===== config.mk =====
export PLATFORM = ihp-sg13g2
export DESIGN_NAME = trap_ctrl_flat
export DESIGN_NICKNAME = d
export VERILOG_FILES = /design/src/rtl/trap_ctrl_if.sv /design/src/rtl/trap_ctrl.sv /design/src/flat_wrapper.sv
export SDC_FILE = /design/constraint.sdc
export NUM_CORES = 1
export LEC_CHECK = 0
export ABC_AREA = 1
export BUFFER_PORTS_ARGS = -buffer_cell sg13g2_buf_2
export CAP_MARGIN = 20
export CORE_UTILIZATION = 60
export DETAILED_ROUTE_END_ITERATION = 6
export HOLD_SLACK_MARGIN = 0.06
export PLACE_DENSITY = 0.88
export SETUP_SLACK_MARGIN = 0.02
export SYNTH_ARGS = -nofsm -noshare
export SYNTH_HDL_FRONTEND = slang
export SYNTH_SLANG_ARGS = --single-unit

===== constraint.sdc =====
create_clock -name clk -period 7.15 [get_ports clk]
set_clock_uncertainty 0.05 [all_clocks]
set_input_delay 0.3575 -clock clk [delete_from_list [all_inputs] [get_ports clk]]
set_output_delay 0.3575 -clock clk [all_outputs]
set_load 0.01 [all_outputs]

===== src/rtl/trap_ctrl_if.sv =====
// trap_ctrl_if: bundles the exec-stage trap events, the CSR port and the fetch redirect handshake.
// Revision: 1.0
`default_nettype none

interface trap_ctrl_if #(
  parameter int XLEN    = 32,
  parameter int NUM_IRQ = 4
);
  logic                exc_valid;
  logic [4:0]          exc_cause;
  logic [XLEN-1:0]     exc_pc;
  logic [XLEN-1:0]     exc_tval;
  logic [NUM_IRQ-1:0]  irq;
  logic                boundary_valid;
  logic [XLEN-1:0]     boundary_pc;
  logic                mret_valid;
  logic                csr_we;
  logic [11:0]         csr_addr;
  logic [XLEN-1:0]     csr_wdata;
  logic [XLEN-1:0]     csr_rdata;
  logic                csr_illegal;
  logic                redirect_valid;
  logic [XLEN-1:0]     redirect_pc;
  logic                redirect_ready;

  modport master (
    output exc_valid, exc_cause, exc_pc, exc_tval, irq, boundary_valid, boundary_pc,
           mret_valid, csr_we, csr_addr, csr_wdata, redirect_ready,
    input  csr_rdata, csr_illegal, redirect_valid, redirect_pc
  );

  modport slave (
    input  exc_valid, exc_cause, exc_pc, exc_tval, irq, boundary_valid, boundary_pc,
           mret_valid, csr_we, csr_addr, csr_wdata, redirect_ready,
    output csr_rdata, csr_illegal, redirect_valid, redirect_pc
  );
endinterface

`default_nettype wire


===== src/rtl/trap_ctrl.sv =====
// trap_ctrl: machine-mode trap CSRs, exception/interrupt/MRET sequencing and fetch redirect.
// Revision: 1.0
`default_nettype none

module trap_ctrl #(
  parameter int              XLEN           = 32,
  parameter int              NUM_IRQ        = 4,
  parameter int              IRQ_CAUSE_BASE = 16,
  parameter logic [XLEN-1:0] RESET_MTVEC    = '0
) (
  input  logic         clk,
  input  logic         rst,
  trap_ctrl_if.slave   bus
);

  localparam logic [0:0]      S_IDLE     = 1'b0;
  localparam logic [0:0]      S_REDIRECT = 1'b1;
  localparam logic [11:0]     A_MSTATUS  = 12'h300;
  localparam logic [11:0]     A_MIE      = 12'h304;
  localparam logic [11:0]     A_MTVEC    = 12'h305;
  localparam logic [11:0]     A_MSCRATCH = 12'h340;
  localparam logic [11:0]     A_MEPC     = 12'h341;
  localparam logic [11:0]     A_MCAUSE   = 12'h342;
  localparam logic [11:0]     A_MTVAL    = 12'h343;
  localparam logic [11:0]     A_MIP      = 12'h344;
  localparam logic [XLEN-1:0] ALIGN_MASK = ~XLEN'(3);

  logic [0:0]         state_q, state_d;
  logic               mst_mie_q, mst_mpie_q;
  logic [NUM_IRQ-1:0] mie_q;
  logic [XLEN-1:0]    mtvec_q, mscratch_q, mepc_q, mcause_q, mtval_q, redirect_pc_q;

  logic [NUM_IRQ-1:0] irq_pend;
  logic               irq_hit;
  logic [3:0]         irq_idx;
  logic [XLEN-1:0]    irq_code, trap_base, int_target, csr_rdata;
  logic               in_idle, exc_take, mret_take, int_take, event_take;
  logic               csr_impl, csr_ro, csr_illegal, csr_wr, redirect_valid;

  // Scanning downward leaves the lowest pending index as the winner.
  always_comb begin
    irq_pend = bus.irq & mie_q;
    irq_hit  = 1'b0;
    irq_idx  = '0;
    for (int i = NUM_IRQ - 1; i >= 0; i--) begin
      if (irq_pend[i]) begin
        irq_hit = 1'b1;
        irq_idx = 4'(i);
      end
    end
  end

  assign irq_code   = XLEN'(IRQ_CAUSE_BASE) + XLEN'(irq_idx);
  assign trap_base  = mtvec_q & ALIGN_MASK;
  assign int_target = (mtvec_q[1:0] == 2'b01) ? trap_base + (irq_code << 2) : trap_base;

  assign in_idle    = (state_q == S_IDLE);
  assign exc_take   = in_idle && bus.exc_valid;
  assign mret_take  = in_idle && !bus.exc_valid && bus.mret_valid;
  assign int_take   = in_idle && !bus.exc_valid && !bus.mret_valid && bus.boundary_valid
                      && mst_mie_q && irq_hit;
  assign event_take = exc_take || mret_take || int_take;

  always_comb begin
    csr_rdata = '0;
    csr_impl  = 1'b1;
    case (bus.csr_addr)
      A_MSTATUS: begin
        csr_rdata[3] = mst_mie_q;
        csr_rdata[7] = mst_mpie_q;
      end
      A_MIE:      csr_rdata[IRQ_CAUSE_BASE +: NUM_IRQ] = mie_q;
      A_MTVEC:    csr_rdata = mtvec_q;
      A_MSCRATCH: csr_rdata = mscratch_q;
      A_MEPC:     csr_rdata = mepc_q;
      A_MCAUSE:   csr_rdata = mcause_q;
      A_MTVAL:    csr_rdata = mtval_q;
      A_MIP:      csr_rdata[IRQ_CAUSE_BASE +: NUM_IRQ] = bus.irq;
      default:    csr_impl = 1'b0;
    endcase
  end

  assign csr_ro      = (bus.csr_addr[11:10] == 2'b11) || (bus.csr_addr == A_MIP);
  assign csr_illegal = !csr_impl || (bus.csr_we && csr_ro);
  assign csr_wr      = in_idle && !event_take && bus.csr_we && !csr_illegal;

  always_ff @(posedge clk or posedge rst) begin
    if (rst) state_q <= S_IDLE;
    else     state_q <= state_d;
  end

  always_comb begin
    state_d = state_q;
    case (state_q)
      S_IDLE:     if (event_take) state_d = S_REDIRECT;
      S_REDIRECT: if (bus.redirect_ready) state_d = S_IDLE;
      default:    state_d = S_IDLE;
    endcase
  end

  always_comb begin
    redirect_valid = (state_q == S_REDIRECT);
  end

  always_ff @(posedge clk or posedge rst) begin
    if (rst) begin
      mst_mie_q     <= 1'b0;
      mst_mpie_q    <= 1'b0;
      mie_q         <= '0;
      mtvec_q       <= RESET_MTVEC;
      mscratch_q    <= '0;
      mepc_q        <= '0;
      mcause_q      <= '0;
      mtval_q       <= '0;
      redirect_pc_q <= '0;
    end else if (exc_take) begin
      mepc_q        <= bus.exc_pc & ALIGN_MASK;
      mcause_q      <= XLEN'(bus.exc_cause);
      mtval_q       <= bus.exc_tval;
      mst_mpie_q    <= mst_mie_q;
      mst_mie_q     <= 1'b0;
      redirect_pc_q <= trap_base;
    end else if (mret_take) begin
      mst_mie_q     <= mst_mpie_q;
      mst_mpie_q    <= 1'b1;
      redirect_pc_q <= mepc_q;
    end else if (int_take) begin
      mepc_q        <= bus.boundary_pc & ALIGN_MASK;
      mcause_q      <= {1'b1, irq_code[XLEN-2:0]};
      mtval_q       <= '0;
      mst_mpie_q    <= mst_mie_q;
      mst_mie_q     <= 1'b0;
      redirect_pc_q <= int_target;
    end else if (csr_wr) begin
      case (bus.csr_addr)
        A_MSTATUS: begin
          mst_mie_q  <= bus.csr_wdata[3];
          mst_mpie_q <= bus.csr_wdata[7];
        end
        A_MIE:      mie_q      <= bus.csr_wdata[IRQ_CAUSE_BASE +: NUM_IRQ];
        A_MTVEC:    mtvec_q    <= bus.csr_wdata;
        A_MSCRATCH: mscratch_q <= bus.csr_wdata;
        A_MEPC:     mepc_q     <= bus.csr_wdata & ALIGN_MASK;
        A_MCAUSE:   mcause_q   <= bus.csr_wdata;
        A_MTVAL:    mtval_q    <= bus.csr_wdata;
        default:    ;
      endcase
    end
  end

  assign bus.csr_rdata      = csr_rdata;
  assign bus.csr_illegal    = csr_illegal;
  assign bus.redirect_valid = redirect_valid;
  assign bus.redirect_pc    = redirect_pc_q;

endmodule

`default_nettype wire


===== src/flat_wrapper.sv =====
// flat-port wrapper written by rule: the top's interface ports become plain ports
module trap_ctrl_flat 
#(
  parameter int              XLEN           = 32,
  parameter int              NUM_IRQ        = 4,
  parameter int              IRQ_CAUSE_BASE = 16,
  parameter logic [XLEN-1:0] RESET_MTVEC    = '0
)
  (clk, rst, bus_exc_valid, bus_exc_cause, bus_exc_pc, bus_exc_tval, bus_irq, bus_boundary_valid, bus_boundary_pc, bus_mret_valid, bus_csr_we, bus_csr_addr, bus_csr_wdata, bus_redirect_ready, bus_csr_rdata, bus_csr_illegal, bus_redirect_valid, bus_redirect_pc);
  trap_ctrl_if #(.XLEN(XLEN), .NUM_IRQ(NUM_IRQ)) bus_i ();
  input  logic clk;
  input  logic rst;
  input wire logic [$bits(bus_i.exc_valid)-1:0] bus_exc_valid;
  input wire logic [$bits(bus_i.exc_cause)-1:0] bus_exc_cause;
  input wire logic [$bits(bus_i.exc_pc)-1:0] bus_exc_pc;
  input wire logic [$bits(bus_i.exc_tval)-1:0] bus_exc_tval;
  input wire logic [$bits(bus_i.irq)-1:0] bus_irq;
  input wire logic [$bits(bus_i.boundary_valid)-1:0] bus_boundary_valid;
  input wire logic [$bits(bus_i.boundary_pc)-1:0] bus_boundary_pc;
  input wire logic [$bits(bus_i.mret_valid)-1:0] bus_mret_valid;
  input wire logic [$bits(bus_i.csr_we)-1:0] bus_csr_we;
  input wire logic [$bits(bus_i.csr_addr)-1:0] bus_csr_addr;
  input wire logic [$bits(bus_i.csr_wdata)-1:0] bus_csr_wdata;
  input wire logic [$bits(bus_i.redirect_ready)-1:0] bus_redirect_ready;
  output wire logic [$bits(bus_i.csr_rdata)-1:0] bus_csr_rdata;
  output wire logic [$bits(bus_i.csr_illegal)-1:0] bus_csr_illegal;
  output wire logic [$bits(bus_i.redirect_valid)-1:0] bus_redirect_valid;
  output wire logic [$bits(bus_i.redirect_pc)-1:0] bus_redirect_pc;
  assign bus_i.exc_valid = bus_exc_valid;
  assign bus_i.exc_cause = bus_exc_cause;
  assign bus_i.exc_pc = bus_exc_pc;
  assign bus_i.exc_tval = bus_exc_tval;
  assign bus_i.irq = bus_irq;
  assign bus_i.boundary_valid = bus_boundary_valid;
  assign bus_i.boundary_pc = bus_boundary_pc;
  assign bus_i.mret_valid = bus_mret_valid;
  assign bus_i.csr_we = bus_csr_we;
  assign bus_i.csr_addr = bus_csr_addr;
  assign bus_i.csr_wdata = bus_csr_wdata;
  assign bus_i.redirect_ready = bus_redirect_ready;
  assign bus_csr_rdata = bus_i.csr_rdata;
  assign bus_csr_illegal = bus_i.csr_illegal;
  assign bus_redirect_valid = bus_i.redirect_valid;
  assign bus_redirect_pc = bus_i.redirect_pc;
  trap_ctrl #(.XLEN(XLEN), .NUM_IRQ(NUM_IRQ), .IRQ_CAUSE_BASE(IRQ_CAUSE_BASE), .RESET_MTVEC(RESET_MTVEC)) u_core (.clk(clk), .rst(rst), .bus(bus_i));
endmodule

===== ihp-sg13g2_excerpts/config.mk =====
# Some lines of ihp-sg13g2/config.mk
# A value set with ?= is a default, which the design's own settings replace.
export DONT_USE_CELLS += \
sg13g2_lgcp_1 \
sg13g2_sighold \
sg13g2_slgcp_1 \
sg13g2_dfrbp_2
export MIN_ROUTING_LAYER    ?= Metal2
export MAX_ROUTING_LAYER    ?= Metal5

===== ihp-sg13g2_excerpts/tech.lef =====
# Some lines of ihp-sg13g2/lef/sg13g2_tech.lef
LAYER Metal1
  TYPE ROUTING ;
  DIRECTION HORIZONTAL ;
  PITCH 0.42 ;
  WIDTH 0.16 ;
END Metal1
LAYER Metal2
  TYPE ROUTING ;
  DIRECTION VERTICAL ;
  PITCH 0.48 ;
  WIDTH 0.20 ;
END Metal2
LAYER Metal3
  TYPE ROUTING ;
  DIRECTION HORIZONTAL ;
  PITCH 0.42 ;
  WIDTH 0.20 ;
END Metal3
LAYER Metal4
  TYPE ROUTING ;
  DIRECTION VERTICAL ;
  PITCH 0.48 ;
  WIDTH 0.20 ;
END Metal4
LAYER Metal5
  TYPE ROUTING ;
  DIRECTION HORIZONTAL ;
  PITCH 0.42 ;
  WIDTH 0.20 ;
END Metal5
# Some lines of ihp-sg13g2/lef/sg13g2_stdcell.lef
SITE CoreSite
  CLASS CORE ;
  SIZE 0.48 BY 3.78 ;
END CoreSite

===== ihp-sg13g2_excerpts/setRC.tcl =====
# Some lines of ihp-sg13g2/setRC.tcl
# kohm/um and pF/um, for estimates until the routed wires are extracted.
set_layer_rc -layer Metal2 -resistance 2.53519E-03 -capacitance 1.69121E-04
set_layer_rc -layer Metal3 -resistance 1.54329E-03 -capacitance 1.82832E-04
set_layer_rc -layer Metal4 -resistance 6.31424E-04 -capacitance 1.66454E-04
set_layer_rc -layer Metal5 -resistance 6.84051E-04 -capacitance 8.57431E-05
set_wire_rc -signal -resistance 2.07259E-03 -capacitance 1.73072E-04
set_wire_rc -clock -resistance 2.48603E-03 -capacitance 1.44812E-04

===== ihp-sg13g2_excerpts/cells.lib =====
/* Excerpt of the cell library that the flow read, with its values unchanged. It holds, for a
   selection of cell families, the type with the most total area after synthesis of run 1. It also
   covers part of the worst setup path after synthesis of run 1. Delay tables are given for some
   arcs of that path, cut to the rows and columns near its slews and loads. Other cells, attributes
   and tables are omitted. */
/* ihp-sg13g2/lib/sg13g2_stdcell_typ_1p20V_25C.lib */
library (sg13g2_stdcell_typ_1p20V_25C) {
  delay_model : table_lookup;
  capacitive_load_unit (1,pf);
  leakage_power_unit : "1pW";
  time_unit : "1ns";
  voltage_unit : "1V";
  input_threshold_pct_fall : 50;
  input_threshold_pct_rise : 50;
  nom_temperature : 25;
  nom_voltage : 1.2;
  output_threshold_pct_fall : 50;
  output_threshold_pct_rise : 50;
  slew_lower_threshold_pct_fall : 20;
  slew_lower_threshold_pct_rise : 20;
  slew_upper_threshold_pct_fall : 80;
  slew_upper_threshold_pct_rise : 80;
  operating_conditions (sg13g2_stdcell_typ_1p20V_25C) {
    process : 1;
    temperature : 25;
    voltage : 1.2;
  }
  lu_table_template (TIMING_DELAY_7x7ds1) {
    variable_1 : input_net_transition;
    variable_2 : total_output_net_capacitance;
  }
  cell (sg13g2_a22oi_1) {
    area : 10.8486;
    cell_leakage_power : 138.865;
    pin (Y) {
      direction : "output";
      function : "!((A1*A2)+(B1*B2))";
      max_capacitance : 0.3;
    }
    pin (A1) {
      direction : "input";
      capacitance : 0.00310361;
      rise_capacitance : 0.00308057;
      fall_capacitance : 0.00312665;
    }
    pin (A2) {
      direction : "input";
      capacitance : 0.00309569;
      rise_capacitance : 0.00314706;
      fall_capacitance : 0.00304433;
    }
    pin (B1) {
      direction : "input";
      capacitance : 0.00303787;
      rise_capacitance : 0.00317505;
      fall_capacitance : 0.0029007;
    }
    pin (B2) {
      direction : "input";
      capacitance : 0.00301539;
      rise_capacitance : 0.00307879;
      fall_capacitance : 0.002952;
    }
  }
  cell (sg13g2_dfrbpq_1) {
    area : 48.9888;
    cell_leakage_power : 510.516;
    pin (Q) {
      direction : "output";
      function : "IQ";
      max_capacitance : 0.3;
    }
    pin (CLK) {
      direction : "input";
      capacitance : 0.00276968;
      rise_capacitance : 0.00296935;
      fall_capacitance : 0.00253673;
    }
    pin (D) {
      direction : "input";
      capacitance : 0.00141962;
      rise_capacitance : 0.00140953;
      fall_capacitance : 0.00142972;
    }
    pin (RESET_B) {
      direction : "input";
      capacitance : 0.00508666;
      rise_capacitance : 0.00509659;
      fall_capacitance : 0.00507838;
    }
    ff (IQ,IQN) {
      clear : "RESET_B'";
      clocked_on : "CLK";
      next_state : "D";
    }
  }
  cell (sg13g2_inv_2) {
    area : 7.2576;
    pin (Y) {
      direction : "output";
      function : "!(A)";
      max_capacitance : 0.6;
      timing () {
        related_pin : "A";
        timing_sense : negative_unate;
        timing_type : combinational;
        cell_rise (TIMING_DELAY_7x7ds1) {
          index_1 ("0.0186, 0.0966");
          index_2 ("0.001, 0.0468, 0.078");
          values ( \
            "0.0178818, 0.0843021, 0.127549", \
            "0.0336635, 0.126716, 0.171697" \
          );
        }
      }
    }
    pin (A) {
      direction : "input";
      capacitance : 0.00567488;
      rise_capacitance : 0.0057764;
      fall_capacitance : 0.00557335;
    }
  }
  cell (sg13g2_nand2_1) {
    area : 7.2576;
    cell_leakage_power : 81.2456;
    pin (Y) {
      direction : "output";
      function : "!(A*B)";
      max_capacitance : 0.3;
    }
    pin (A) {
      direction : "input";
      capacitance : 0.00288593;
      rise_capacitance : 0.00292764;
      fall_capacitance : 0.00284422;
    }
    pin (B) {
      direction : "input";
      capacitance : 0.00297812;
      rise_capacitance : 0.00309603;
      fall_capacitance : 0.0028602;
    }
  }
  cell (sg13g2_nand2_2) {
    area : 10.8864;
    pin (Y) {
      direction : "output";
      function : "!(A*B)";
      max_capacitance : 0.6;
      timing () {
        related_pin : "A";
        timing_sense : negative_unate;
        timing_type : combinational;
        cell_fall (TIMING_DELAY_7x7ds1) {
          index_1 ("0.0186, 0.0966, 0.174");
          index_2 ("0.001, 0.0468");
          values ( \
            "0.027759, 0.128487", \
            "0.0486642, 0.169885", \
            "0.0604594, 0.205843" \
          );
        }
      }
      timing () {
        related_pin : "B";
        timing_sense : negative_unate;
        timing_type : combinational;
        cell_fall (TIMING_DELAY_7x7ds1) {
          index_1 ("0.0186, 0.0966, 0.174");
          index_2 ("0.001, 0.0468, 0.078");
          values ( \
            "0.0335398, 0.133185, 0.199677", \
            "0.0573555, 0.170153, 0.237361", \
            "0.0707263, 0.201703, 0.271956" \
          );
        }
      }
    }
    pin (A) {
      direction : "input";
      capacitance : 0.00559162;
      rise_capacitance : 0.00568422;
      fall_capacitance : 0.00549903;
    }
    pin (B) {
      direction : "input";
      capacitance : 0.00571313;
      rise_capacitance : 0.00595231;
      fall_capacitance : 0.00547395;
    }
  }
  cell (sg13g2_nand4_1) {
    area : 10.8864;
    pin (Y) {
      direction : "output";
      function : "!(A*B*C*D)";
      max_capacitance : 0.3;
      timing () {
        related_pin : "A";
        timing_sense : negative_unate;
        timing_type : combinational;
        cell_fall (TIMING_DELAY_7x7ds1) {
          index_1 ("0.0186, 0.0966, 0.174");
          index_2 ("0.001, 0.0234, 0.039");
          values ( \
            "0.0571422, 0.23621, 0.358715", \
            "0.0832838, 0.269501, 0.392465", \
            "0.101703, 0.302745, 0.426483" \
          );
        }
      }
    }
    pin (A) {
      direction : "input";
      capacitance : 0.00287103;
      rise_capacitance : 0.00290247;
      fall_capacitance : 0.00283958;
    }
    pin (B) {
      direction : "input";
      capacitance : 0.00301034;
      rise_capacitance : 0.00310698;
      fall_capacitance : 0.00291369;
    }
    pin (C) {
      direction : "input";
      capacitance : 0.00302907;
      rise_capacitance : 0.00313842;
      fall_capacitance : 0.00291972;
    }
    pin (D) {
      direction : "input";
      capacitance : 0.00299934;
      rise_capacitance : 0.00312127;
      fall_capacitance : 0.00287742;
    }
  }
  cell (sg13g2_nor3_2) {
    area : 16.3296;
    pin (Y) {
      direction : "output";
      function : "!(A+B+C)";
      max_capacitance : 0.6;
      timing () {
        related_pin : "C";
        timing_sense : negative_unate;
        timing_type : combinational;
        cell_rise (TIMING_DELAY_7x7ds1) {
          index_1 ("0.0186, 0.0966, 0.174, 0.3294");
          index_2 ("0.001, 0.0468, 0.078");
          values ( \
            "0.0462979, 0.253526, 0.390759", \
            "0.0695274, 0.282839, 0.420789", \
            "0.0837911, 0.313448, 0.451341", \
            "0.103388, 0.372808, 0.514885" \
          );
        }
      }
    }
    pin (A) {
      direction : "input";
      capacitance : 0.00575969;
      rise_capacitance : 0.00569391;
      fall_capacitance : 0.00582547;
    }
    pin (B) {
      direction : "input";
      capacitance : 0.0057518;
      rise_capacitance : 0.00575015;
      fall_capacitance : 0.00575344;
    }
    pin (C) {
      direction : "input";
      capacitance : 0.00557185;
      rise_capacitance : 0.00574315;
      fall_capacitance : 0.00540054;
    }
  }
  cell (sg13g2_o21ai_1) {
    area : 9.072;
    pin (Y) {
      direction : "output";
      function : "!((A1+A2)*B1)";
      max_capacitance : 0.3;
      timing () {
        related_pin : "A2";
        timing_sense : negative_unate;
        timing_type : combinational;
        cell_rise (TIMING_DELAY_7x7ds1) {
          index_1 ("0.0966, 0.174, 0.3294");
          index_2 ("0.001, 0.0234");
          values ( \
            "0.0878974, 0.251992", \
            "0.108542, 0.286795", \
            "0.138326, 0.351492" \
          );
        }
        cell_fall (TIMING_DELAY_7x7ds1) {
          index_1 ("0.0186, 0.0966");
          index_2 ("0.001, 0.0234");
          values ( \
            "0.0393224, 0.133673", \
            "0.0625656, 0.168741" \
          );
        }
      }
    }
    pin (A1) {
      direction : "input";
      capacitance : 0.00337155;
      rise_capacitance : 0.00346418;
      fall_capacitance : 0.00327892;
    }
    pin (A2) {
      direction : "input";
      capacitance : 0.0033406;
      rise_capacitance : 0.00352754;
      fall_capacitance : 0.00315366;
    }
    pin (B1) {
      direction : "input";
      capacitance : 0.00320963;
      rise_capacitance : 0.00329962;
      fall_capacitance : 0.00311964;
    }
  }
}

Word level (Yosys, flattened, before mapping) --
Index checks and enable logic that the tools add are counted.
Cells by class: $add $sub $neg 2, multiplexer cells 48, bitwise gates (word level) 5, reduce and logical (&&, ||, !) cells 35, equality and inequality tests 11
Operator list (count):
- two-way mux 32 bit | 19
- equality test 12 x 10 -> 1 bit, second input constant | 8
- case mux 12 bit (5 select lines) | 1
- case mux 8 bit (5 select lines) | 1
- adder 32 bit | 1
- case mux 3 bit (5 select lines) | 2
- case mux 4 bit (7 select lines) | 1
- two-way mux 1 bit | 17
- AND reduction 5 bit | 3
- nonzero test 3 bit | 5
- two-way mux 4 bit | 3
- case mux 1 bit (6 select lines) | 2
- logical AND 1 bit | 11
- AND reduction 3 bit | 3
- nonzero test 4 bit | 2
- OR reduction 8 bit | 1
- adder 5 x 4 -> 6 bit, first input constant | 1
- zero test 1 bit | 5
- AND 4 bit | 1
- logical OR 1 bit | 4
- inverter 1 bit | 4
- equality test 2 x 1 -> 1 bit, second input constant | 1
- equality test 2 bit, second input constant | 1
- two-way mux 2 bit | 1
- 3 further kinds | 3
Storage, ports and cells: register bits after elaboration 199, output and inout bits 66, word-level logic and storage cells 111, bits of input ports 156

Depth between registers and ports, before layout --
Gate-level depths: netlist of run 1.
word-level depth 15, gate-level depth with buffers 20, depth with buffers taken out 20

Least setup slack after synthesis of run 1 --
Ideal clock, no wire load.
path kind input to register, start point input port bus_irq[3], end point register u_core.redirect_pc_q[24], in the netlist u_core.bus.redirect_pc[24], library setup time 116 ps, data required time 6984 ps, cell stages on the path 20, buffers on the path 0, setup slack 4779 ps, arrival 2205 ps, cell sequence nand2_2 inv_2 nand2_2 nand2_2 nand3_1 o21ai_1 nand2_2 nand2_2 nand4_1 nor3_2 nand4_1 nor3_2 nand3_1 nor2_2 nand2_2 nor2_2 nor2_2 nor3_2 o21ai_1 nand2_1
On the way: word-level cells in the longest chain between the ends 11, elaborated cells between the ends (all ways) 17
Ends and longest elaborated chain:
- start: declaration | RTL line flat_wrapper.sv:17 | input wire logic [$bits(bus_i.irq)-1:0] bus_irq;
- AND 4 bit (*) | RTL line trap_ctrl.sv:42 | irq_pend = bus.irq & mie_q;
- two-way mux 2 bit | RTL line trap_ctrl.sv:46 | if (irq_pend[i]) begin
- two-way mux 4 bit (3 in series) | RTL line trap_ctrl.sv:46
- adder 5 x 4 -> 6 bit | RTL line trap_ctrl.sv:53 | assign irq_code = XLEN'(IRQ_CAUSE_BASE) + XLEN'(irq_idx);
- adder 32 bit | RTL line trap_ctrl.sv:55 | assign int_target = (mtvec_q[1:0] == 2'b01) ? trap_base + (irq_code << 2) : trap_base;
- two-way mux 32 bit | RTL line trap_ctrl.sv:55
- two-way mux 32 bit | RTL line trap_ctrl.sv:127 | end else if (int_take) begin
- two-way mux 32 bit | RTL line trap_ctrl.sv:123 | end else if (mret_take) begin
- two-way mux 32 bit | RTL line trap_ctrl.sv:116 | end else if (exc_take) begin
- end signal: assignment | RTL line trap_ctrl.sv:122 | redirect_pc_q <= trap_base;
- end signal: assignment | RTL line trap_ctrl.sv:126 | redirect_pc_q <= mepc_q;
- end signal: assignment | RTL line trap_ctrl.sv:133 | redirect_pc_q <= int_target;
- end: declaration | RTL line trap_ctrl.sv:31 | logic [XLEN-1:0] mtvec_q, mscratch_q, mepc_q, mcause_q, mtval_q, redirect_pc_q;
Every way passes the cells marked *; elsewhere a longest branch is shown, timed or not. The select of a mux whose other input is x is not followed. A chain may end at the register's enable or synchronous reset.

Final worst setup path of run 1 --
start point register u_core.mie_q[3], end point register u_core.redirect_pc_q[27], in the netlist u_core.bus.redirect_pc[27]
On the way: word-level cells in the longest chain between the ends 11, elaborated cells between the ends (all ways) 17
Ends and longest elaborated chain:
- start: declaration | RTL line trap_ctrl.sv:30 | logic [NUM_IRQ-1:0] mie_q;
- start signal: assignment | RTL line trap_ctrl.sv:140 | A_MIE: mie_q <= bus.csr_wdata[IRQ_CAUSE_BASE +: NUM_IRQ];
- AND 4 bit (*) | RTL line trap_ctrl.sv:42
- two-way mux 2 bit | RTL line trap_ctrl.sv:46
- two-way mux 4 bit (3 in series) | RTL line trap_ctrl.sv:46
- adder 5 x 4 -> 6 bit | RTL line trap_ctrl.sv:53
- adder 32 bit | RTL line trap_ctrl.sv:55
- two-way mux 32 bit | RTL line trap_ctrl.sv:55
- two-way mux 32 bit | RTL line trap_ctrl.sv:127
- two-way mux 32 bit | RTL line trap_ctrl.sv:123
- two-way mux 32 bit | RTL line trap_ctrl.sv:116
Marks and branches as above.

The excerpt's cells in the synthesized netlist of run 1 --
Instances and area:
- dfrbpq_1 | count 195, total area 9552.8 um^2
- nand2_1 | count 246, total area 1785.4 um^2
- a22oi_1 | count 114, total area 1236.7 um^2
- o21ai_1 | count 132, total area 1197.5 um^2
- nand4_1 | count 22, total area 239.5 um^2
- nand2_2 | count 12, total area 130.6 um^2
- nor3_2 | count 4, total area 65.3 um^2
- inv_2 | count 3, total area 21.8 um^2
- other types (22) | count 505, total area 4610.4 um^2
- all cells | count 1233, total area 18840.0 um^2

Cell delays on the worst setup path before layout of run 1 --
Ideal clock, no wire load.
Launch: path kind input to register, input arrival 0.3575 ns
Arc by arc:
- nand2_2 | pins B to Y, edges rise to fall, slew at the input 0.0000 ns, output load 0.0086 pF, cell delay 0.0438 ns
- inv_2 | pins A to Y, edges fall to rise, slew at the input 0.0446 ns, output load 0.0087 pF, cell delay 0.0358 ns
- nand2_2 | pins A to Y, edges rise to fall, slew at the input 0.0299 ns, output load 0.0055 pF, cell delay 0.0410 ns
- nand2_2 | pins A to Y, edges fall to rise, slew at the input 0.0312 ns, output load 0.0058 pF, cell delay 0.0308 ns
- nand3_1 | pins A to Y, edges rise to fall, slew at the input 0.0315 ns, output load 0.0087 pF, cell delay 0.0959 ns
- o21ai_1 | pins A2 to Y, edges fall to rise, slew at the input 0.0994 ns, output load 0.0116 pF, cell delay 0.1664 ns
- nand2_2 | pins A to Y, edges rise to fall, slew at the input 0.1557 ns, output load 0.0114 pF, cell delay 0.0893 ns
- nand2_2 | pins A to Y, edges fall to rise, slew at the input 0.0680 ns, output load 0.0029 pF, cell delay 0.0356 ns
- nand4_1 | pins A to Y, edges rise to fall, slew at the input 0.0263 ns, output load 0.0144 pF, cell delay 0.1674 ns
- nor3_2 | pins C to Y, edges fall to rise, slew at the input 0.1926 ns, output load 0.0117 pF, cell delay 0.1407 ns
- nand4_1 | pins A to Y, edges rise to fall, slew at the input 0.1316 ns, output load 0.0142 pF, cell delay 0.2052 ns
- nor3_2 | pins C to Y, edges fall to rise, slew at the input 0.1980 ns, output load 0.0146 pF, cell delay 0.1568 ns
- nand3_1 | pins A to Y, edges rise to fall, slew at the input 0.1488 ns, output load 0.0169 pF, cell delay 0.1941 ns
- nor2_2 | pins B to Y, edges fall to rise, slew at the input 0.1738 ns, output load 0.0146 pF, cell delay 0.1224 ns
- nand2_2 | pins A to Y, edges rise to fall, slew at the input 0.1024 ns, output load 0.0083 pF, cell delay 0.0692 ns
- nor2_2 | pins B to Y, edges fall to rise, slew at the input 0.0514 ns, output load 0.0088 pF, cell delay 0.0653 ns
- nor2_2 | pins B to Y, edges rise to fall, slew at the input 0.0592 ns, output load 0.0054 pF, cell delay 0.0372 ns
- nor3_2 | pins C to Y, edges fall to rise, slew at the input 0.0273 ns, output load 0.0035 pF, cell delay 0.0604 ns
- o21ai_1 | pins A2 to Y, edges rise to fall, slew at the input 0.0620 ns, output load 0.0028 pF, cell delay 0.0606 ns
- nand2_1 | pins A to Y, edges fall to rise, slew at the input 0.0386 ns, output load 0.0014 pF, cell delay 0.0294 ns
End of the path: arrival 2.2047 ns, data required time 6.9836 ns, setup slack 4.7789 ns

==> results.yml, run 1 <==
worst_setup_path:
  r2r-end: "u_core.bus.redirect_pc[27]"
  cp-start-kind: "flop"
  r2r_cells: 18
  worstPathRequired_ps: 7340
  r2r-start: "u_core.mie_q[3]"
  cp-end-kind: "flop"
  cp_data_arrival_time_ps: 3410
  critPathKind: "reg2reg"
  timing.critical_path.fanout_max: 5
  reg2reg_setup_slack_ps: 3930
drt:
  post_drt_wl_per_cell_um: 31.8
  top_layer: "Metal5"
  ant_nets: 0
  drc_errors: 0
  drt-initial-drc-count: 818
  drt-pass1-iter-count: 5
  vias_per_cell: 6.83
  metal2Wirelength_um: 22300
  via_count: 10600
  metal4WireLength_um: 3670
  wl_metal3_um: 23400
  drt_wl_total_um: 49400
synthesis:
  synth_largest_area_cell: "dfrbpq_1"
  syn_inst: 1233
  netlist_top_cells_area: "dfrbpq_1 51%, nand2_1 9.5%, a22oi_1 6.6%"
  postSynthAreaPerCell_um2: 15.3
  yosysUniqueCellTypes: 30
  synthTopCellsByCount: "246 x nand2_1, 195 x dfrbpq_1, 132 x o21ai_1"
  synth_warnings: 1
  yosysMostFrequentCell: "nand2_1"
  yosysSeqAreaShare_pct: 50.7
  syn_area_um2: 18800
  synth_seq_cells: 195
  synth_flop_cell: "dfrbpq_1"
  yosysTopAreaCellShare_pct: 50.7
outcome:
  status: "finished, violations left"
  violations: "fanout limit"
timing:
  hold_viol: 0
  max_freq_ghz: 0.311
  report.final.setup_viol: 0
  slew_headroom_pct: 83.7
  drv_slew: 0
  fin_ws_ps: 3930
  min_period_ps: 3220
  drv_fanout: 1
  period_share_pct: 45.0
  worst_pin_slew_ps: 409
  rsz0062_at_grt: "no"
  finalSetupTns_ps: 0
die:
  initial_core_util_pct: 61.4
  ioPinCount: 222
  placementRows: 46
  core_um2: 30700
  n_tap_cell: 0
  die_x_um: 212
  die_area_um2: 45000
  die_h_um: 212
layout:
  area_growth_pct: 19.9
  fin_util_pct: 73.5
  final_cells: 1554
  drive_gt1_share_pct: 18.7
  diodes: 0
  fillers: 1335
  seqCellArea_um2: 9550
  final_nets: 1709
  multi_input_area_um2: 8010
pwr:
  p_leak_nw: 680
  vdd_ir_drop_max_mv: 1.90
  power.total_mw: 3.27
  p_per_area_nw_per_um2: 145
run:
  cap_violations: 0
place:
  port_buffers: 215
  place_ws_ps: 3920
  gp_congestion: 0.571
  placed_cells: 1501
  dp.final_hpwl_um: 38500
grt:
  overflow: 0
  grt_max_degree: 17
  grt_usage_pct: 14.4
  grt_pass1_wl_um: 73800
  antenna_found_initial: 0
  grt_pass1_vias: 10300
cts:
  cts_buffers: 49
  cts_tree: "done"
  cts_resized: 0
  clk_latency_ps: 370
  clockBufferDepth: 3
  clkTransAtPathRegs_ps: 30
  numClockSinks: 195
  cts_setup_buffers: 0
  root_buffer: "buf_8"
  holdBufCountCts: 0
  h-tree-depth: 5
min_path:
  min-delay-start: "bus_csr_wdata[7]"
  hp-class: "in2reg"
  holdPathStages: 3
  min_to: "u_core.mtvec_q[7]"
worst max-delay path by stage:
stage                               start                         end  cells after the start
after floorplan                       rst  u_core.bus.redirect_pc[10]                      1
after global placement         bus_irq[2]          u_core.mtvec_q[29]                     17
after detailed placement       bus_irq[3]  u_core.bus.redirect_pc[27]                     20
after CTS                 u_core.mie_q[3]  u_core.bus.redirect_pc[27]                     18
after global routing      u_core.mie_q[3]  u_core.bus.redirect_pc[27]                     19
final                     u_core.mie_q[3]  u_core.bus.redirect_pc[27]                     18
metrics by stage:
stage | hold slack (ps) | instance area [um2]
floorplan | 218 | 18900
global placement | 227 | 21000
detailed placement | 232 | 21000
CTS | 64.1 | 22600
global route | 99.6 | 22600
finish | 123 | 22600
cell usage in the layout (no fill, tap or decap):
| cell | Yosys | layout |
|---|---|---|
| mux2_1 | 32 | 32 |
| nand4_1 | 22 | 22 |
| inv_1 | 81 | 84 |
| tielo | 1 | 2 |
| buf_16 | 0 | 16 |
| dfrbpq_1 | 195 | 195 |
| nor2b_1 | 4 | 4 |
| a221oi_1 | 11 | 11 |
| inv_2 | 3 | 3 |
| nand2_2 | 12 | 12 |
| nor3_1 | 7 | 7 |
| a21o_1 | 22 | 22 |
| o21ai_1 | 132 | 132 |
| and2_1 | 27 | 27 |
| mux2_2 | 1 | 1 |
| buf_1 | 84 | 144 |
| a22oi_1 | 114 | 114 |
| dlygate4sd3_1 | 0 | 1 |
| nand3_1 | 36 | 36 |
| nor3_2 | 4 | 4 |
| nand2b_1 | 5 | 5 |
| nor4_1 | 2 | 2 |
| xor2_1 | 1 | 1 |
| buf_2 | 0 | 215 |
| nor2b_2 | 1 | 1 |
| nor2_2 | 5 | 5 |
| nor2_1 | 68 | 68 |
| xnor2_1 | 3 | 3 |
| a21oi_1 | 104 | 104 |
| inv_4 | 1 | 1 |
| buf_8 | 8 | 33 |
| and3_1 | 1 | 1 |
| nand2_1 | 246 | 246 |
sequential cells by signal, summed over array words and instances, names as in the netlist, 4 cells and up:
register and count:
u_core.bus.redirect_pc 30, u_core.mscratch_q 32, u_core.mie_q 4, u_core.mcause_q 32
u_core.mepc_q 30, u_core.mtval_q 32, u_core.mtvec_q 32
cells by family (layout without fill, tap and decap cells):
family	count (synthesis)	in the layout	share of synthesized area, %
simple gates	440	440	18.8
compound gates	383	383	20.3
flops	195	195	50.7
buf+inv	177	497	6.75
mux	33	33	3.19
xor+xnor	4	4	0.308
other cells	1	2	0.0385
report_power, final:
part           switching, mW  total [mW]  internal (mW)
Clock                  0.333       0.999          0.665
Sequential             0.101        1.85           1.75
Combinational          0.248       0.414          0.165
cell type report:
cell class | count | area share, %
Clock buffer | 49 | 6.66
Sequential cell | 195 | 42.3
Inverter | 85 | 2.10
Timing Repair Buffer | 360 | 13.3
Multi-Input combinational cell | 860 | 35.5
Clock inverter | 3 | 0.0723
Tie cell | 2 | 0.0643
worst max-delay path, stage by stage (launching register included):
cell      delay [ps]
dfrbpq_1         210
nand2_2           90
inv_2             50
nand2_2           50
nand2_2           40
nand3_1          120
o21ai_1          220
nand2_2          120
nand2_2           40
nand4_1          250
nor3_2           200
nand4_1          360
nor3_2           230
nand3_1          310
nor2b_2          250
nand3_1          160
a21oi_1          120
o21ai_1          160
o21ai_1           60
layer usage:
layer	up-vias	track usage, %
Metal5	-	0
Metal4	12	0.807
Metal3	623	24.3
Metal2	4938	33.3
Metal1	5046	-
(Power assumes the default switching activity.)
==> inputs of run 2 (changes only) <==
Settings changed: CORE_UTILIZATION 60 to 56, PLACE_DENSITY 0.88 to 0.83.
Clock period 7.15 ns to 3.26 ns, I/O delays scaled along.
==> run 2 against run 1 <==
The flow still finishes with violations (fanout limit). Critical path type unchanged. Critical path depth shrank 4. Final cell count grew 7.1%. Count of clock-buffer cells in the layout is the same. Critical endpoint is now u_core.mscratch_q[10]. First-iteration DRC count grew 27%. Power grew 120%. Via count grew 5.3%. Global-route usage grew 0.61 points. Design area grew 7.6%. Clock power grew 120%. Sequential power grew 120%.
==> results.yml, run 2 (synthesis results as in run 1) <==
timing:
  finalSetupTns_ps: 0
  report.final.setup_viol: 0
  slew_headroom_pct: 85.9
  max_freq_ghz: 0.334
  hold_slack_ps: 77.4
  fin_ws_ps: 264
  rsz0062_at_grt: "no"
  hold_viol: 0
  worst_pin_slew_ps: 354
  period_share_pct: 91.9
  drv_slew: 0
  min_period_ps: 3000
  drv_fanout: 1
drt:
  via_count: 11200
  wl_metal3_um: 24300
  drt-initial-drc-count: 1041
  vias_per_cell: 6.71
  drt-pass1-iter-count: 5
  drt_wl_total_um: 54500
  metal4WireLength_um: 5140
  metal2Wirelength_um: 24800
  ant_nets: 0
  post_drt_wl_per_cell_um: 32.7
  drc_errors: 0
cts:
  clockBufferDepth: 3
  h-tree-depth: 5
  cts_tree: "done"
  clkTransAtPathRegs_ps: 30
  numClockSinks: 195
  clk_latency_ps: 380
  cts_buffers: 49
  root_buffer: "buf_8"
outcome:
  status: "finished, violations left"
  violations: "fanout limit"
place:
  placed_cells: 1510
  port_buffers: 215
  dp.final_hpwl_um: 39500
  place_area_um2: 21100
  gp_congestion: 0.572
  place_ws_ps: 440
worst_setup_path:
  cp_data_arrival_time_ps: 3200
  worstPathRequired_ps: 3460
  crit_chain: "nand2_2 -> nand2_2 -> nor3_1 -> nor2_1 -> nor2_1 -> inv_1 -> nor2_1 -> and3_1 -> nor2b_1 -> inv_1 -> nor2_1 -> buf_1 -> buf_1 -> mux2_1"
  crit_family: "simple AND/OR/NAND/NOR gates"
  path_common_cell: "nor2_1"
  cp_num_buf_inv: 4
  timing.critical_path.fanout_max: 8
  critPathKind: "reg2reg"
  cp-end-kind: "flop"
  cp-start-kind: "flop"
  cpMaxStageDelayCell: "nor2_1"
  max_stage_delay_ps: 290
layout:
  final_area_um2: 24300
  multi_input_area_um2: 8010
  drive_gt1_share_pct: 17.6
  final_common_cell: "nand2_1"
  fin_util_pct: 73.2
  fillers: 1390
  diodes: 0
  final_cells: 1665
  final_nets: 1820
  seqCellArea_um2: 9550
  area_growth_pct: 29.0
  layout_common_cells: "246 x nand2_1, 216 x buf_2, 195 x dfrbpq_1, 154 x buf_1, 132 x o21ai_1"
die:
  die_h_um: 218
  die_x_um: 218
  ioPinCount: 222
  initial_core_util_pct: 56.8
  n_tap_cell: 0
  die_area_um2: 47700
  core_um2: 33200
  placementRows: 48
grt:
  grt_usage_pct: 15.0
  grt_pass1_wl_um: 81500
  grt_pass1_vias: 11000
  antenna_found_initial: 0
  overflow: 0
  grt_max_degree: 17
pwr:
  vdd_ir_drop_max_mv: 5.87
  p_leak_nw: 763
  p_per_area_nw_per_um2: 301
  power.total_mw: 7.32
run:
  cap_violations: 0
min_path:
  hp-class: "in2reg"
-- run 2: changes by cell type in the layout (fill, tap and decap cells not counted), sizes merged --
| cell | delta |
|---|---|
| dlygate4sd3 | +100 |
| buf | +11 |
-- run 2: worst min-delay path, cell delays in order --
cell and delay [ps]:
buf_2 60, a22oi_1 80, and2_1 100, o21ai_1 60
-- run 2: final timing paths --
| check | startpoint | end | slack (ps) | cells after the start |
|---|---|---|---|---|
| setup / recovery | u_core.mie_q[1] | u_core.mscratch_q[10] | 260 | 14 |
| hold / removal | bus_exc_pc[30] | u_core.mepc_q[30] | 80 | 4 |
| setup reg to reg | u_core.mie_q[1] | u_core.mscratch_q[10] | 260 | 14 |
| hold reg to reg | u_core.mcause_q[2] | u_core.mcause_q[2] | 240 | 2 |
| max in group asynchronous | rst | u_core.bus.redirect_pc[20] | 1730 | 7 |
| min in group asynchronous | rst | u_core.mscratch_q[5] | 390 | 3 |
-- run 2: where the power goes --
group | internal, mW | switching [mW]
clock network | 1.46 | 0.761
logic | 0.437 | 0.582
registers | 3.84 | 0.233
total | 5.74 | 1.58
-- run 2: routing by layer --
metal / track usage (%) / share of wire, % / vias up
Metal5: 0.0438 / 0.45 / -
Metal4: 1.39 / 9.4 / 19
Metal3: 23.8 / 45 / 709
Metal2: 36.1 / 45 / 5170
Metal1: - / - / 5281
-- run 2: final cells by class --
class	count	area share [%]
Inverter	85	1.96
Multi-Input combinational cell	860	33.0
Tie cell	2	0.0597
Timing Repair Buffer	471	19.4
Clock inverter	3	0.0672
Sequential cell	195	39.3
Clock buffer	49	6.19
-- run 2: repair_timing --
item                                   4_1_cts  5_1_grt
gates resized for setup                      0        0
setup endpoints to repair                    0        1
setup buffers                                0        2
hold buffers                               100        1
endpoints found under the hold margin      156        1
==> inputs of run 3 (changes only) <==
Settings changed: CORE_UTILIZATION 56 to 60, PLACE_DENSITY 0.83 to 0.88.
Clock period 3.26 ns to 3.65 ns, I/O delays scaled along.
==> run 3 against run 2 <==
The flow still finishes with violations (fanout limit). Worst hold slack gained 8.2 ps. Setup slack better by 200 ps. Global-route usage is 1.8 points higher. Design area is 0.36% lower. Register-to-register slack better by 200 ps. Clock power shrank 10%. First-iteration DRC count increased by 26%. Count of clock-buffer cells in the layout unchanged. Power shrank 10%. Sequential share of layout area rose by 0.14 points.
==> results.yml, run 3 (synthesis results as in run 1) <==
worst_setup_path:
  r2r-end: "u_core.bus.redirect_pc[27]"
  worstPathRequired_ps: 3860
  r2r-start: "u_core.mie_q[3]"
  reg2reg_setup_slack_ps: 460
  cp-start-kind: "flop"
  r2r_cells: 19
  cp-end-kind: "flop"
  cp-startpoint: "u_core.mie_q[3]"
  timing.critical_path.fanout_max: 5
  critPathKind: "reg2reg"
  cp_data_arrival_time_ps: 3400
die:
  placementRows: 46
  die_h_um: 212
  ioPinCount: 222
  n_tap_cell: 0
  die_x_um: 212
  initial_core_util_pct: 61.4
  die_area_um2: 45000
  core_um2: 30700
grt:
  grt_usage_pct: 16.8
  grt_pass1_vias: 11400
  grt_pass1_wl_um: 85700
  overflow: 0
  antenna_found_initial: 0
  grt_max_degree: 17
timing:
  finalSetupTns_ps: 0
  report.final.setup_viol: 0
  min_period_ps: 3190
  fin_ws_ps: 459
  drv_fanout: 1
  hold_slack_ps: 85.6
  slew_headroom_pct: 81.7
  worst_pin_slew_ps: 459
  period_share_pct: 87.4
  max_freq_ghz: 0.313
  drv_slew: 0
  hold_viol: 0
  rsz0062_at_grt: "no"
pwr:
  vdd_ir_drop_max_mv: 6.96
  p_per_area_nw_per_um2: 271
  power.total_mw: 6.57
  p_leak_nw: 637
layout:
  final_common_cell: "nand2_1"
  final_nets: 1812
  area_growth_pct: 28.5
  layout_common_cells: "246 x nand2_1, 215 x buf_2, 195 x dfrbpq_1, 150 x buf_1, 132 x o21ai_1"
  diodes: 0
  drive_gt1_share_pct: 17.6
place:
  dp.final_hpwl_um: 38500
  place_ws_ps: 712
  gp_congestion: 0.574
  port_buffers: 215
drt:
  via_count: 12000
  metal2Wirelength_um: 24800
  post_drt_wl_per_cell_um: 34.9
  ant_nets: 0
  metal4WireLength_um: 7650
  vias_per_cell: 7.22
  drt_wl_total_um: 57900
  drc_errors: 0
  drt-pass1-iter-count: 5
  drt-initial-drc-count: 1316
  wl_metal3_um: 25100
min_path:
  hp-class: "in2reg"
  min_to: "u_core.mepc_q[4]"
  min-delay-start: "bus_boundary_pc[4]"
  holdPathStages: 4
outcome:
  status: "finished, violations left"
  violations: "fanout limit"
cts:
  numClockSinks: 195
  h-tree-depth: 5
  clk_latency_ps: 390
  cts_buffers: 49
  cts_tree: "done"
  clkTransAtPathRegs_ps: 30
  clockBufferDepth: 3
  root_buffer: "buf_8"
run:
  cap_violations: 0
-- run 3: changes by cell type in the layout (fill, tap and decap cells not counted), sizes merged --
cell | before | now
buf | 419 | 414
dlygate4sd3 | 101 | 98
-- run 3: layer usage --
layer / track usage, % / part of all wire [%]
Metal3: 25.4 / 43
Metal5: 0.0699 / 0.60
Metal2: 40.9 / 43
Metal4: 2.71 / 13
-- run 3: how the worst max path moves through the flow --
stage / end / slack [ps] / depth (start not counted)
detailed placement: u_core.bus.redirect_pc[30] / 710 / 21
floorplan: u_core.bus.redirect_pc[24] / 1450 / 20
global placement: u_core.bus.redirect_pc[30] / 870 / 21
global route: u_core.bus.redirect_pc[26] / 220 / 19
CTS: u_core.bus.redirect_pc[30] / 650 / 20
finish: u_core.bus.redirect_pc[27] / 460 / 19
-- run 3: layout make-up --
class	instances	area (um2)
fillers	1107	6500
clock inverters	3	16.3
inverters	85	475
tie cells	2	14.5
repair buffers	463	4640
clock buffers	49	1500
flip-flops and latches	195	9550
multi-input cells	860	8010
-- run 3: through the flow --
step,std cells,utilization (%),area [um2]
after floorplan,1234,-,18900
after global placement,1507,68.7,21100
after detailed placement,1507,68.7,21100
after CTS,1655,78.7,24200
after global routing,1657,78.8,24200
final,1657,78.8,24200
-- run 3: repair_timing --
action	4_1_cts	5_1_grt
hold endpoints to repair	147	1
resized for setup	0	0
hold buffers	96	2
setup buffers	0	0
-- run 3: critical path, stage by stage (launching register included) --
cell	delay, ps
dfrbpq_1	210
nand2_2	100
inv_2	50
nand2_2	50
nand2_2	40
nand3_1	130
o21ai_1	240
nand2_2	110
nand2_2	40
nand4_1	230
nor3_2	200
nand4_1	360
nor3_2	230
nand3_1	280
nor2b_2	250
nand2_2	100
nand2_1	60
a21oi_1	50
o21ai_1	210
o21ai_1	70
-- run 3: report_power, final --
group	switching [mW]	internal, mW
clock	0.684	1.30
combinational	0.542	0.392
sequential	0.219	3.43
